File: src/rtl/kudu_dv_mem_cmd_tracker_if.sv
// Request/response/record bundle for kudu_dv_mem_cmd_tracker.
// master = stimulus/bus side, slave = tracker.
interface kudu_dv_mem_cmd_tracker_if #(
  parameter int DataW = 65,
  parameter int AddrW = 30
);
  logic                      req_valid_i;
  logic                      req_ready_o;
  logic                      req_we_i;
  logic [3:0]                req_be_i;
  logic [AddrW-1:0]          req_addr_i;
  logic [DataW-1:0]          req_wdata_i;
  logic                      req_is_cap_i;
  logic                      req_is_lrsc_i;
  logic [7:0]                req_flag_i;
  logic                      rsp_valid_i;
  logic [DataW-1:0]          rsp_rdata_i;
  logic                      rsp_err_i;
  logic                      rsp_sc_i;
  logic                      cmd_valid_o;
  logic                      cmd_ready_i;
  logic [17+AddrW+2*DataW-1:0] cmd_o;
  logic                      orphan_err_o;
  logic                      sc_mismatch_o;
  logic                      timeout_o;
  logic [31:0]               txn_cnt_o;

  modport master (
    output req_valid_i, req_we_i, req_be_i, req_addr_i, req_wdata_i,
           req_is_cap_i, req_is_lrsc_i, req_flag_i,
           rsp_valid_i, rsp_rdata_i, rsp_err_i, rsp_sc_i, cmd_ready_i,
    input  req_ready_o, cmd_valid_o, cmd_o, orphan_err_o, sc_mismatch_o,
           timeout_o, txn_cnt_o
  );

  modport slave (
    input  req_valid_i, req_we_i, req_be_i, req_addr_i, req_wdata_i,
           req_is_cap_i, req_is_lrsc_i, req_flag_i,
           rsp_valid_i, rsp_rdata_i, rsp_err_i, rsp_sc_i, cmd_ready_i,
    output req_ready_o, cmd_valid_o, cmd_o, orphan_err_o, sc_mismatch_o,
           timeout_o, txn_cnt_o
  );
endinterface

File: src/rtl/kudu_dv_mem_cmd_tracker.sv
// Pairs in-order mem requests with responses into FWFT mem_cmd records; >=1 cycle req->rsp.
// Requests stall when pending or pending+out would exceed capacity; KUDU_DV_MEM_TIMEOUT_EN adds a head-age watchdog.
module kudu_dv_mem_cmd_tracker #(
  parameter int DataW          = 65,
  parameter int AddrW          = 30,
  parameter int MaxOutstanding = 4,
  parameter int OutDepth       = 8,
  parameter int TimeoutCycles  = 1024
) (
  input logic                      clk_i,
  input logic                      rst_i,
  kudu_dv_mem_cmd_tracker_if.slave bus
);
  localparam int PPW = (MaxOutstanding > 1) ? $clog2(MaxOutstanding) : 1;
  localparam int OPW = (OutDepth > 1) ? $clog2(OutDepth) : 1;
  localparam int CW  = $clog2(OutDepth + 1) + 1;
  localparam logic [CW-1:0]  MaxC  = CW'(MaxOutstanding);
  localparam logic [CW-1:0]  DepC  = CW'(OutDepth);
  localparam logic [PPW-1:0] PLast = PPW'(MaxOutstanding - 1);
  localparam logic [OPW-1:0] OLast = OPW'(OutDepth - 1);

  typedef struct packed {
    logic [7:0]       flag;
    logic             is_cap;
    logic             is_lrsc;
    logic             we;
    logic [3:0]       be;
    logic [AddrW-1:0] addr;
    logic [DataW-1:0] wdata;
  } req_t;

  typedef struct packed {
    req_t             req;
    logic [DataW-1:0] rdata;
    logic             err;
    logic             sc_resp;
  } cmd_t;

  req_t pend_mem [MaxOutstanding];
  cmd_t out_mem  [OutDepth];

  logic [PPW-1:0]   pend_wr_q, pend_rd_q;
  logic [OPW-1:0]   out_wr_q, out_rd_q;
  logic [CW-1:0]    pend_cnt_q, pend_cnt_d, out_cnt_q, out_cnt_d;
  logic [31:0]      txn_cnt_q;
  logic             orphan_q, sc_mis_q, resv_valid_q;
  logic [AddrW-1:0] resv_addr_q;

  logic req_ready, req_fire, rsp_hit, cmd_valid, cmd_fire, sc_expect;
  req_t head, req_in;
  cmd_t rec;

  function automatic logic [PPW-1:0] pinc(input logic [PPW-1:0] p);
    return (p == PLast) ? '0 : p + 1'b1;
  endfunction

  function automatic logic [OPW-1:0] oinc(input logic [OPW-1:0] p);
    return (p == OLast) ? '0 : p + 1'b1;
  endfunction

  always_comb begin
    req_ready   = (pend_cnt_q < MaxC) && ((pend_cnt_q + out_cnt_q) < DepC);
    req_fire    = bus.req_valid_i && req_ready;
    rsp_hit     = bus.rsp_valid_i && (pend_cnt_q != '0);
    cmd_valid   = (out_cnt_q != '0);
    cmd_fire    = cmd_valid && bus.cmd_ready_i;
    head        = pend_mem[pend_rd_q];
    req_in      = '{flag: bus.req_flag_i, is_cap: bus.req_is_cap_i,
                    is_lrsc: bus.req_is_lrsc_i, we: bus.req_we_i,
                    be: bus.req_be_i, addr: bus.req_addr_i,
                    wdata: bus.req_wdata_i};
    rec.req     = head;
    rec.rdata   = head.we ? '0 : bus.rsp_rdata_i;
    rec.err     = bus.rsp_err_i;
    rec.sc_resp = head.is_lrsc && head.we && bus.rsp_sc_i;
    sc_expect   = resv_valid_q && (resv_addr_q == head.addr) && !bus.rsp_err_i;
    pend_cnt_d  = pend_cnt_q + CW'(req_fire) - CW'(rsp_hit);
    out_cnt_d   = out_cnt_q + CW'(rsp_hit) - CW'(cmd_fire);
  end

  // Storage is not reset; the counts alone define what is live.
  always_ff @(posedge clk_i) begin
    if (req_fire) pend_mem[pend_wr_q] <= req_in;
    if (rsp_hit)  out_mem[out_wr_q]   <= rec;
  end

  always_ff @(posedge clk_i or posedge rst_i) begin
    if (rst_i) begin
      pend_wr_q    <= '0;
      pend_rd_q    <= '0;
      out_wr_q     <= '0;
      out_rd_q     <= '0;
      pend_cnt_q   <= '0;
      out_cnt_q    <= '0;
      txn_cnt_q    <= '0;
      orphan_q     <= 1'b0;
      sc_mis_q     <= 1'b0;
      resv_valid_q <= 1'b0;
      resv_addr_q  <= '0;
    end else begin
      pend_cnt_q <= pend_cnt_d;
      out_cnt_q  <= out_cnt_d;
      if (req_fire) pend_wr_q <= pinc(pend_wr_q);
      if (rsp_hit) begin
        pend_rd_q <= pinc(pend_rd_q);
        out_wr_q  <= oinc(out_wr_q);
      end
      if (cmd_fire) begin
        out_rd_q  <= oinc(out_rd_q);
        txn_cnt_q <= txn_cnt_q + 32'd1;
      end
      if (bus.rsp_valid_i && (pend_cnt_q == '0)) orphan_q <= 1'b1;
      if (rsp_hit) begin
        if (head.is_lrsc && !head.we) begin
          if (!bus.rsp_err_i) begin
            resv_valid_q <= 1'b1;
            resv_addr_q  <= head.addr;
          end
        end else if (head.is_lrsc && head.we) begin
          if (bus.rsp_sc_i != sc_expect) sc_mis_q <= 1'b1;
          resv_valid_q <= 1'b0;
        end else if (head.we && !bus.rsp_err_i && (head.addr == resv_addr_q)) begin
          resv_valid_q <= 1'b0;
        end
      end
    end
  end

`ifdef KUDU_DV_MEM_TIMEOUT_EN
  logic [31:0] age_q, age_d;
  logic        timeout_q;

  // Compare the next age so the flag lands exactly TimeoutCycles after acceptance.
  always_comb age_d = ((pend_cnt_q == '0) || rsp_hit) ? 32'd0 : age_q + 32'd1;

  always_ff @(posedge clk_i or posedge rst_i) begin
    if (rst_i) begin
      age_q     <= '0;
      timeout_q <= 1'b0;
    end else begin
      age_q <= age_d;
      if (age_d == 32'(TimeoutCycles)) timeout_q <= 1'b1;
    end
  end

  assign bus.timeout_o = timeout_q;
`else
  logic unused_timeout_cfg;
  assign unused_timeout_cfg = (TimeoutCycles != 0);
  assign bus.timeout_o      = 1'b0;
`endif

  assign bus.req_ready_o   = req_ready;
  assign bus.cmd_valid_o   = cmd_valid;
  assign bus.cmd_o         = cmd_valid ? out_mem[out_rd_q] : '0;
  assign bus.orphan_err_o  = orphan_q;
  assign bus.sc_mismatch_o = sc_mis_q;
  assign bus.txn_cnt_o     = txn_cnt_q;
endmodule

File: src/flat_wrapper.sv
// flat-port wrapper written by rule: the top's interface ports become plain ports
module kudu_dv_mem_cmd_tracker_flat 
#(
  parameter int DataW          = 65,
  parameter int AddrW          = 30,
  parameter int MaxOutstanding = 4,
  parameter int OutDepth       = 8,
  parameter int TimeoutCycles  = 1024
)
  (clk_i, rst_i, bus_req_valid_i, bus_req_we_i, bus_req_be_i, bus_req_addr_i, bus_req_wdata_i, bus_req_is_cap_i, bus_req_is_lrsc_i, bus_req_flag_i, bus_rsp_valid_i, bus_rsp_rdata_i, bus_rsp_err_i, bus_rsp_sc_i, bus_cmd_ready_i, bus_req_ready_o, bus_cmd_valid_o, bus_cmd_o, bus_orphan_err_o, bus_sc_mismatch_o, bus_timeout_o, bus_txn_cnt_o);
  kudu_dv_mem_cmd_tracker_if #(.DataW(DataW), .AddrW(AddrW)) bus_i ();
  input logic clk_i;
  input logic rst_i;
  input wire logic [$bits(bus_i.req_valid_i)-1:0] bus_req_valid_i;
  input wire logic [$bits(bus_i.req_we_i)-1:0] bus_req_we_i;
  input wire logic [$bits(bus_i.req_be_i)-1:0] bus_req_be_i;
  input wire logic [$bits(bus_i.req_addr_i)-1:0] bus_req_addr_i;
  input wire logic [$bits(bus_i.req_wdata_i)-1:0] bus_req_wdata_i;
  input wire logic [$bits(bus_i.req_is_cap_i)-1:0] bus_req_is_cap_i;
  input wire logic [$bits(bus_i.req_is_lrsc_i)-1:0] bus_req_is_lrsc_i;
  input wire logic [$bits(bus_i.req_flag_i)-1:0] bus_req_flag_i;
  input wire logic [$bits(bus_i.rsp_valid_i)-1:0] bus_rsp_valid_i;
  input wire logic [$bits(bus_i.rsp_rdata_i)-1:0] bus_rsp_rdata_i;
  input wire logic [$bits(bus_i.rsp_err_i)-1:0] bus_rsp_err_i;
  input wire logic [$bits(bus_i.rsp_sc_i)-1:0] bus_rsp_sc_i;
  input wire logic [$bits(bus_i.cmd_ready_i)-1:0] bus_cmd_ready_i;
  output wire logic [$bits(bus_i.req_ready_o)-1:0] bus_req_ready_o;
  output wire logic [$bits(bus_i.cmd_valid_o)-1:0] bus_cmd_valid_o;
  output wire logic [$bits(bus_i.cmd_o)-1:0] bus_cmd_o;
  output wire logic [$bits(bus_i.orphan_err_o)-1:0] bus_orphan_err_o;
  output wire logic [$bits(bus_i.sc_mismatch_o)-1:0] bus_sc_mismatch_o;
  output wire logic [$bits(bus_i.timeout_o)-1:0] bus_timeout_o;
  output wire logic [$bits(bus_i.txn_cnt_o)-1:0] bus_txn_cnt_o;
  assign bus_i.req_valid_i = bus_req_valid_i;
  assign bus_i.req_we_i = bus_req_we_i;
  assign bus_i.req_be_i = bus_req_be_i;
  assign bus_i.req_addr_i = bus_req_addr_i;
  assign bus_i.req_wdata_i = bus_req_wdata_i;
  assign bus_i.req_is_cap_i = bus_req_is_cap_i;
  assign bus_i.req_is_lrsc_i = bus_req_is_lrsc_i;
  assign bus_i.req_flag_i = bus_req_flag_i;
  assign bus_i.rsp_valid_i = bus_rsp_valid_i;
  assign bus_i.rsp_rdata_i = bus_rsp_rdata_i;
  assign bus_i.rsp_err_i = bus_rsp_err_i;
  assign bus_i.rsp_sc_i = bus_rsp_sc_i;
  assign bus_i.cmd_ready_i = bus_cmd_ready_i;
  assign bus_req_ready_o = bus_i.req_ready_o;
  assign bus_cmd_valid_o = bus_i.cmd_valid_o;
  assign bus_cmd_o = bus_i.cmd_o;
  assign bus_orphan_err_o = bus_i.orphan_err_o;
  assign bus_sc_mismatch_o = bus_i.sc_mismatch_o;
  assign bus_timeout_o = bus_i.timeout_o;
  assign bus_txn_cnt_o = bus_i.txn_cnt_o;
  kudu_dv_mem_cmd_tracker #(.DataW(DataW), .AddrW(AddrW), .MaxOutstanding(MaxOutstanding), .OutDepth(OutDepth), .TimeoutCycles(TimeoutCycles)) u_core (.clk_i(clk_i), .rst_i(rst_i), .bus(bus_i));
endmodule
File: config.mk
export PLATFORM = ihp-sg13g2
export DESIGN_NAME = kudu_dv_mem_cmd_tracker_flat
export DESIGN_NICKNAME = d
export VERILOG_FILES = /design/src/rtl/kudu_dv_mem_cmd_tracker_if.sv /design/src/rtl/kudu_dv_mem_cmd_tracker.sv /design/src/flat_wrapper.sv
export SDC_FILE = /design/constraint.sdc
export NUM_CORES = 2
export LEC_CHECK = 0
export BUFFER_PORTS_ARGS = -buffer_cell sg13g2_buf_2
export CORE_ASPECT_RATIO = 0.75
export CORE_MARGIN = 20
export CORE_UTILIZATION = 35
export DETAILED_ROUTE_END_ITERATION = 10
export REMOVE_ABC_BUFFERS = 1
export SLEW_MARGIN = 10
export SYNTH_ARGS = -nofsm -noshare
export SYNTH_HDL_FRONTEND = slang
export SYNTH_SLANG_ARGS = --single-unit
File: constraint.sdc
create_clock -name clk_i -period 2.85 [get_ports clk_i]
set_clock_uncertainty 0.1 [all_clocks]
set_input_delay 0.57 -clock clk_i [delete_from_list [all_inputs] [get_ports clk_i]]
set_output_delay 0.57 -clock clk_i [all_outputs]
set_load 0.05 [all_outputs]
Word level (Yosys, flattened, before mapping)
Memories as Yosys holds them, arrays and structs flattened.
Index checks and enable logic that the tools add are counted.
W data, S select, Z words.
- memories: 2
- RAM bits: 1856
- word-level logic and storage cells: 70
- bits in registers: 85
- order comparisons: 2
- reductions and logical operators: 21
- mux-type cells: 14
- bitwise logic cells: 2
- add/sub/neg operators: 10
- equal/unequal tests: 8
- memory list (memory ; depth ; width ; read ports ; clocked after Yosys merged registers in ; wr ports ; RTL line ; RTL):
    u_core.out_mem ; 8 ; 177 ; 1 ; 0 ; 1 ; kudu_dv_mem_cmd_tracker.sv:40 ; cmd_t out_mem [OutDepth];
    u_core.pend_mem ; 4 ; 110 ; 1 ; 0 ; 1 ; kudu_dv_mem_cmd_tracker.sv:39 ; req_t pend_mem [MaxOutstanding];
- operators by type and width (operator ; count):
    $mux W177 ; 1
    $mux W65 ; 1
    $eq A30 B30 Y1 ; 2
    $add A32 B1 Y32 const B ; 1
    $logic_and A1 B1 Y1 ; 12
    $add A5 B1 Y5 ; 2
    $reduce_bool A5 Y1 ; 2
    $sub A5 B1 Y5 ; 2
    $mux W1 ; 8
    $add A3 B1 Y3 const B ; 2
    $eq A3 B3 Y1 const B ; 2
    $mux W3 ; 2
    $reduce_and A3 Y1 ; 2
    $add A5 B5 Y5 ; 1
    $logic_not A5 Y1 ; 1
    $lt A5 B3 Y1 const B ; 1
    $lt A5 B4 Y1 const B ; 1
    $add A2 B1 Y2 const B ; 2
    $eq A2 B2 Y1 const B ; 2
    $mux W2 ; 2
    $reduce_and A4 Y1 ; 1
    $reduce_bool A3 Y1 ; 1
    $logic_not A1 Y1 ; 2
    $ne A2 B2 Y1 const B ; 1
    other kinds (2) ; 3

Depth between registers and ports, before layout
- word-level depth: 6
- gate-level depth with buffers: 13

Worst setup path before layout
OpenSTA, ideal clock, no wires.
- kind: flip-flop to output port
- from: reg u_core.out_rd_q[0]
- to: out bus_cmd_o[167]
- arrival: 1.388 ns
- setup slack: 0.792 ns
- data required time: 2.180 ns
- cell stages (with the launch flop): 8
- path through: dfrbpq_1 buf_1 buf_1 buf_2 buf_2 mux4_1 nand2_1 a21oi_1
- cells in the longest elaborated chain, start to end: 2
- RTL lines (what ; RTL line ; RTL):
    start, declared ; kudu_dv_mem_cmd_tracker.sv:43 ; logic [OPW-1:0] out_wr_q, out_rd_q;
    start signal, assigned ; kudu_dv_mem_cmd_tracker.sv:109 ; out_rd_q <= oinc(out_rd_q);
    $mem_v2 Z8 W177 ; -- ;
    $mux W177 ; kudu_dv_mem_cmd_tracker.sv:155 ; assign bus.cmd_o = cmd_valid ? out_mem[out_rd_q] : '0;
    end, declared ; flat_wrapper.sv:29 ; output wire logic [$bits(bus_i.cmd_o)-1:0] bus_cmd_o;
No other way between the ends.

Worst setup path in the final report
- from: reg u_core.out_rd_q[1]
- to: out bus_cmd_o[153]
Same word-level chain as after synthesis.

==> results_dict.tcl <==
set metrics [dict create \
    antenna_left 0 \
    r2r-start "u_core.pend_rd_q[0]" \
    die_x_um 827 \
    cp-end-kind "primary output" \
    top_layer_used "Metal5" \
    wl_mm 327 \
    drv_cap 0 \
    yosys_register_bits 1941 \
    worstHoldStart "u_core.out_mem[6][23]" \
    vias 54000 \
    drc_errors 0 \
    syn_area_per_cell_um2 25.3 \
    status "finished with violations" \
    antenna_found_initial 9 \
    nWellTaps 0 \
    syn_inst 6426 \
    core_area_um2 461000 \
    cellPowerDensity_nw_per_um2 594 \
    grt_usage_pct 7.82 \
    grt_max_degree 9 \
    grt_pass1_vias 60200 \
    setup_viol 0 \
    worstHoldPathCells 2 \
    min_period_ps 2630 \
    h-tree-depth 6 \
    wl_metal3_mm 159 \
    p_leak_uw 18.0 \
    hold_class "reg -> reg" \
    die_h_um 630 \
    setup_ws_ps 217 \
    rows 155 \
    ys_warn_count 1 \
    area_growth_pct 19.8 \
    hold_violations 0 \
    clock_latency_ps 430 \
    firstDrtPassIters 5 \
    maxSlewHeadroom_pct 75.7 \
    die-area_um2 521000 \
    fin_util_pct 42.3 \
    wl_per_cell_um 35.3 \
    cts.sinks 1941 \
    synth_top_area_share_pct 58.5 \
    cts-root-buf "buf_16" \
    worstPathArrival_ps 1960 \
    grt.overflow.total 0 \
    yosysTopAreaCell "dfrbpq_1" \
    worstMarginPinSlew_ps 608 \
    clock_path_buffers 4 \
    critPathMaxFanout 8 \
    synth_flop_cell "dfrbpq_1" \
    p_total_uw 116000 \
    dpl.hpwl_mm 251 \
    fmax_mhz 380 \
    finalNetCount 9412 \
    initial_core_util_pct 35.3 \
    finalMaxSlewViolations 0 \
    critPathKind "reg -> out" \
    rrSetupSlack_ps 460 \
    io_pins 396 \
    peakVddDrop_mv 11.9 \
    syn_area_um2 163000 \
    cp.required_ps 2180 \
    wl_metal4_mm 2.11 \
    synth_common_cells "dfrbpq_1, mux2_1, nand2_1" \
    grt_setup_unrepaired "false" \
    period_share_pct 92.4 \
    drt-metal2-wl_mm 166 \
    gp_congestion 0.477 \
    reg2reg_to "u_core.bus.sc_mismatch_o" \
    cp-start-kind "register" \
    violations "max-fanout violations" \
    drv_fanout 1 \
    clk_pin_slew_ps 20 \
    port_buffers 394 \
    cts_tree "done" \
    yosysMostFrequentCell "dfrbpq_1" \
    drt_iter0_drc 1873 \
    hold_end "u_core.out_mem[6][23]" \
    whs_ps 179 \
    r2r_cells 10 \
    ys_top_cells_by_area "dfrbpq_1, mux2_1, mux4_1" \
    place_inst 8912 \
    cts_buffers 316 \
    grt_pass1_wl_mm 480 \
    synthDistinctLibCells 41 \
    drive_gt1_share_pct 11.4 \
    yosysSeqAreaShare_pct 58.5 \
    fin_cells 9247 \
    place_ws_ps -10.6 \
    viasPerCell 5.84 \
]
-- power breakdown --
part | internal [µW] | switching, µW
Sequential | 52000 | 3760
Clock | 16800 | 8580
Combinational | 17200 | 17400
-- stage by stage --
step           instance area (µm²)  setup TNS [ps]
2_1_floorplan               168000        -8440410
3_3_place_gp                180000           -19.7
3_5_place_dp                180000           -22.3
4_1_cts                     195000               0
5_1_grt                     195000               0
6_report                    195000               0
-- critical path: stages, from the launching register on --
cell      delay (ps)
dfrbpq_1         260
buf_8            150
buf_1            230
buf_1            230
mux4_1           170
nand2b_1          80
a21oi_1          210
buf_2            220
-- flip-flops by register name, indices dropped and copies added, names as in the netlist --
| name | flops |
|---|---|
| u_core.pend_rd_q | 2 |
| u_core.out_wr_q | 3 |
| u_core.bus.sc_mismatch_o | 1 |
| u_core.pend_cnt_q | 5 |
| u_core.out_mem | 1416 |
| u_core.resv_valid_q | 1 |
| u_core.pend_mem | 440 |
| u_core.bus.orphan_err_o | 1 |
| u_core.out_rd_q | 3 |
| u_core.bus.txn_cnt_o | 32 |
| u_core.resv_addr_q | 30 |
| u_core.pend_wr_q | 2 |
| u_core.out_cnt_q | 5 |
-- layout by cell type (no fill, tap or decap), types with 27 or more instances in the layout --
| cell type | synthesis | layout |
|---|---|---|
| xnor2_1 | 59 | 59 |
| nand2_1 | 823 | 823 |
| a21oi_1 | 188 | 176 |
| buf_4 | 128 | 108 |
| nand2b_1 | 184 | 184 |
| nor2_1 | 34 | 34 |
| tiehi | 1 | 1856 |
| mux2_1 | 1361 | 1361 |
| buf_16 | 33 | 332 |
| inv_1 | 26 | 27 |
| buf_2 | 210 | 537 |
| o21ai_1 | 564 | 564 |
| buf_8 | 63 | 51 |
| buf_1 | 247 | 613 |
| mux4_1 | 455 | 455 |
| dfrbpq_1 | 1941 | 1941 |
-- final cells by class --
type	instances	area [µm²]
inverters	27	149
flip-flops and latches	1941	95100
repair buffers	1312	12200
fillers	26300	266000
multi-input cells	3775	58900
diodes	4	21.8
clock buffers	329	14900
clock inverters	2	12.7
tie cells	1857	13500
-- worst max path at each step --
stage / cells after the start / start / endpoint / slack (ps)
after floorplan: 3 / u_core.out_rd_q[0] / bus_cmd_o[0] / -9720
after global placement: 10 / bus_rsp_valid_i / u_core.out_mem[5][170] / -7
after detailed placement: 10 / bus_rsp_valid_i / u_core.out_mem[5][104] / -10
after CTS: 7 / u_core.out_rd_q[0] / bus_cmd_o[67] / 1
after global routing: 8 / u_core.out_rd_q[1] / bus_cmd_o[23] / 1
final: 7 / u_core.out_rd_q[1] / bus_cmd_o[153] / 220
-- repair_timing --
action	4_1_cts	5_1_grt
setup buffers	0	0
resized for setup	6	35
cloned	0	0
hold buffers	0	0
endpoints found under the setup margin	9	75
-- metal layers --
metal	up-vias	track usage, %
Metal1	28600	-
Metal2	25100	17.3
Metal3	336	14.1
Metal4	17	0.0256
Metal5	-	0
-- cells by family (layout without fill, tap and decap cells) --
| logic type | Yosys count | count (layout) | synth area share (%) |
|---|---|---|---|
| DFF | 1941 | 1941 | 58.5 |
| and+or+nand+nor | 1119 | 1119 | 5.37 |
| other | 2 | 1861 | 0.00893 |
| AOI/OAI and AO/OA | 764 | 764 | 4.29 |
| muxes | 1816 | 1816 | 25.8 |
| buffers and inverters | 708 | 1670 | 5.34 |
| xor gates and xnor gates | 76 | 76 | 0.678 |
(Power assumes the default switching activity.)
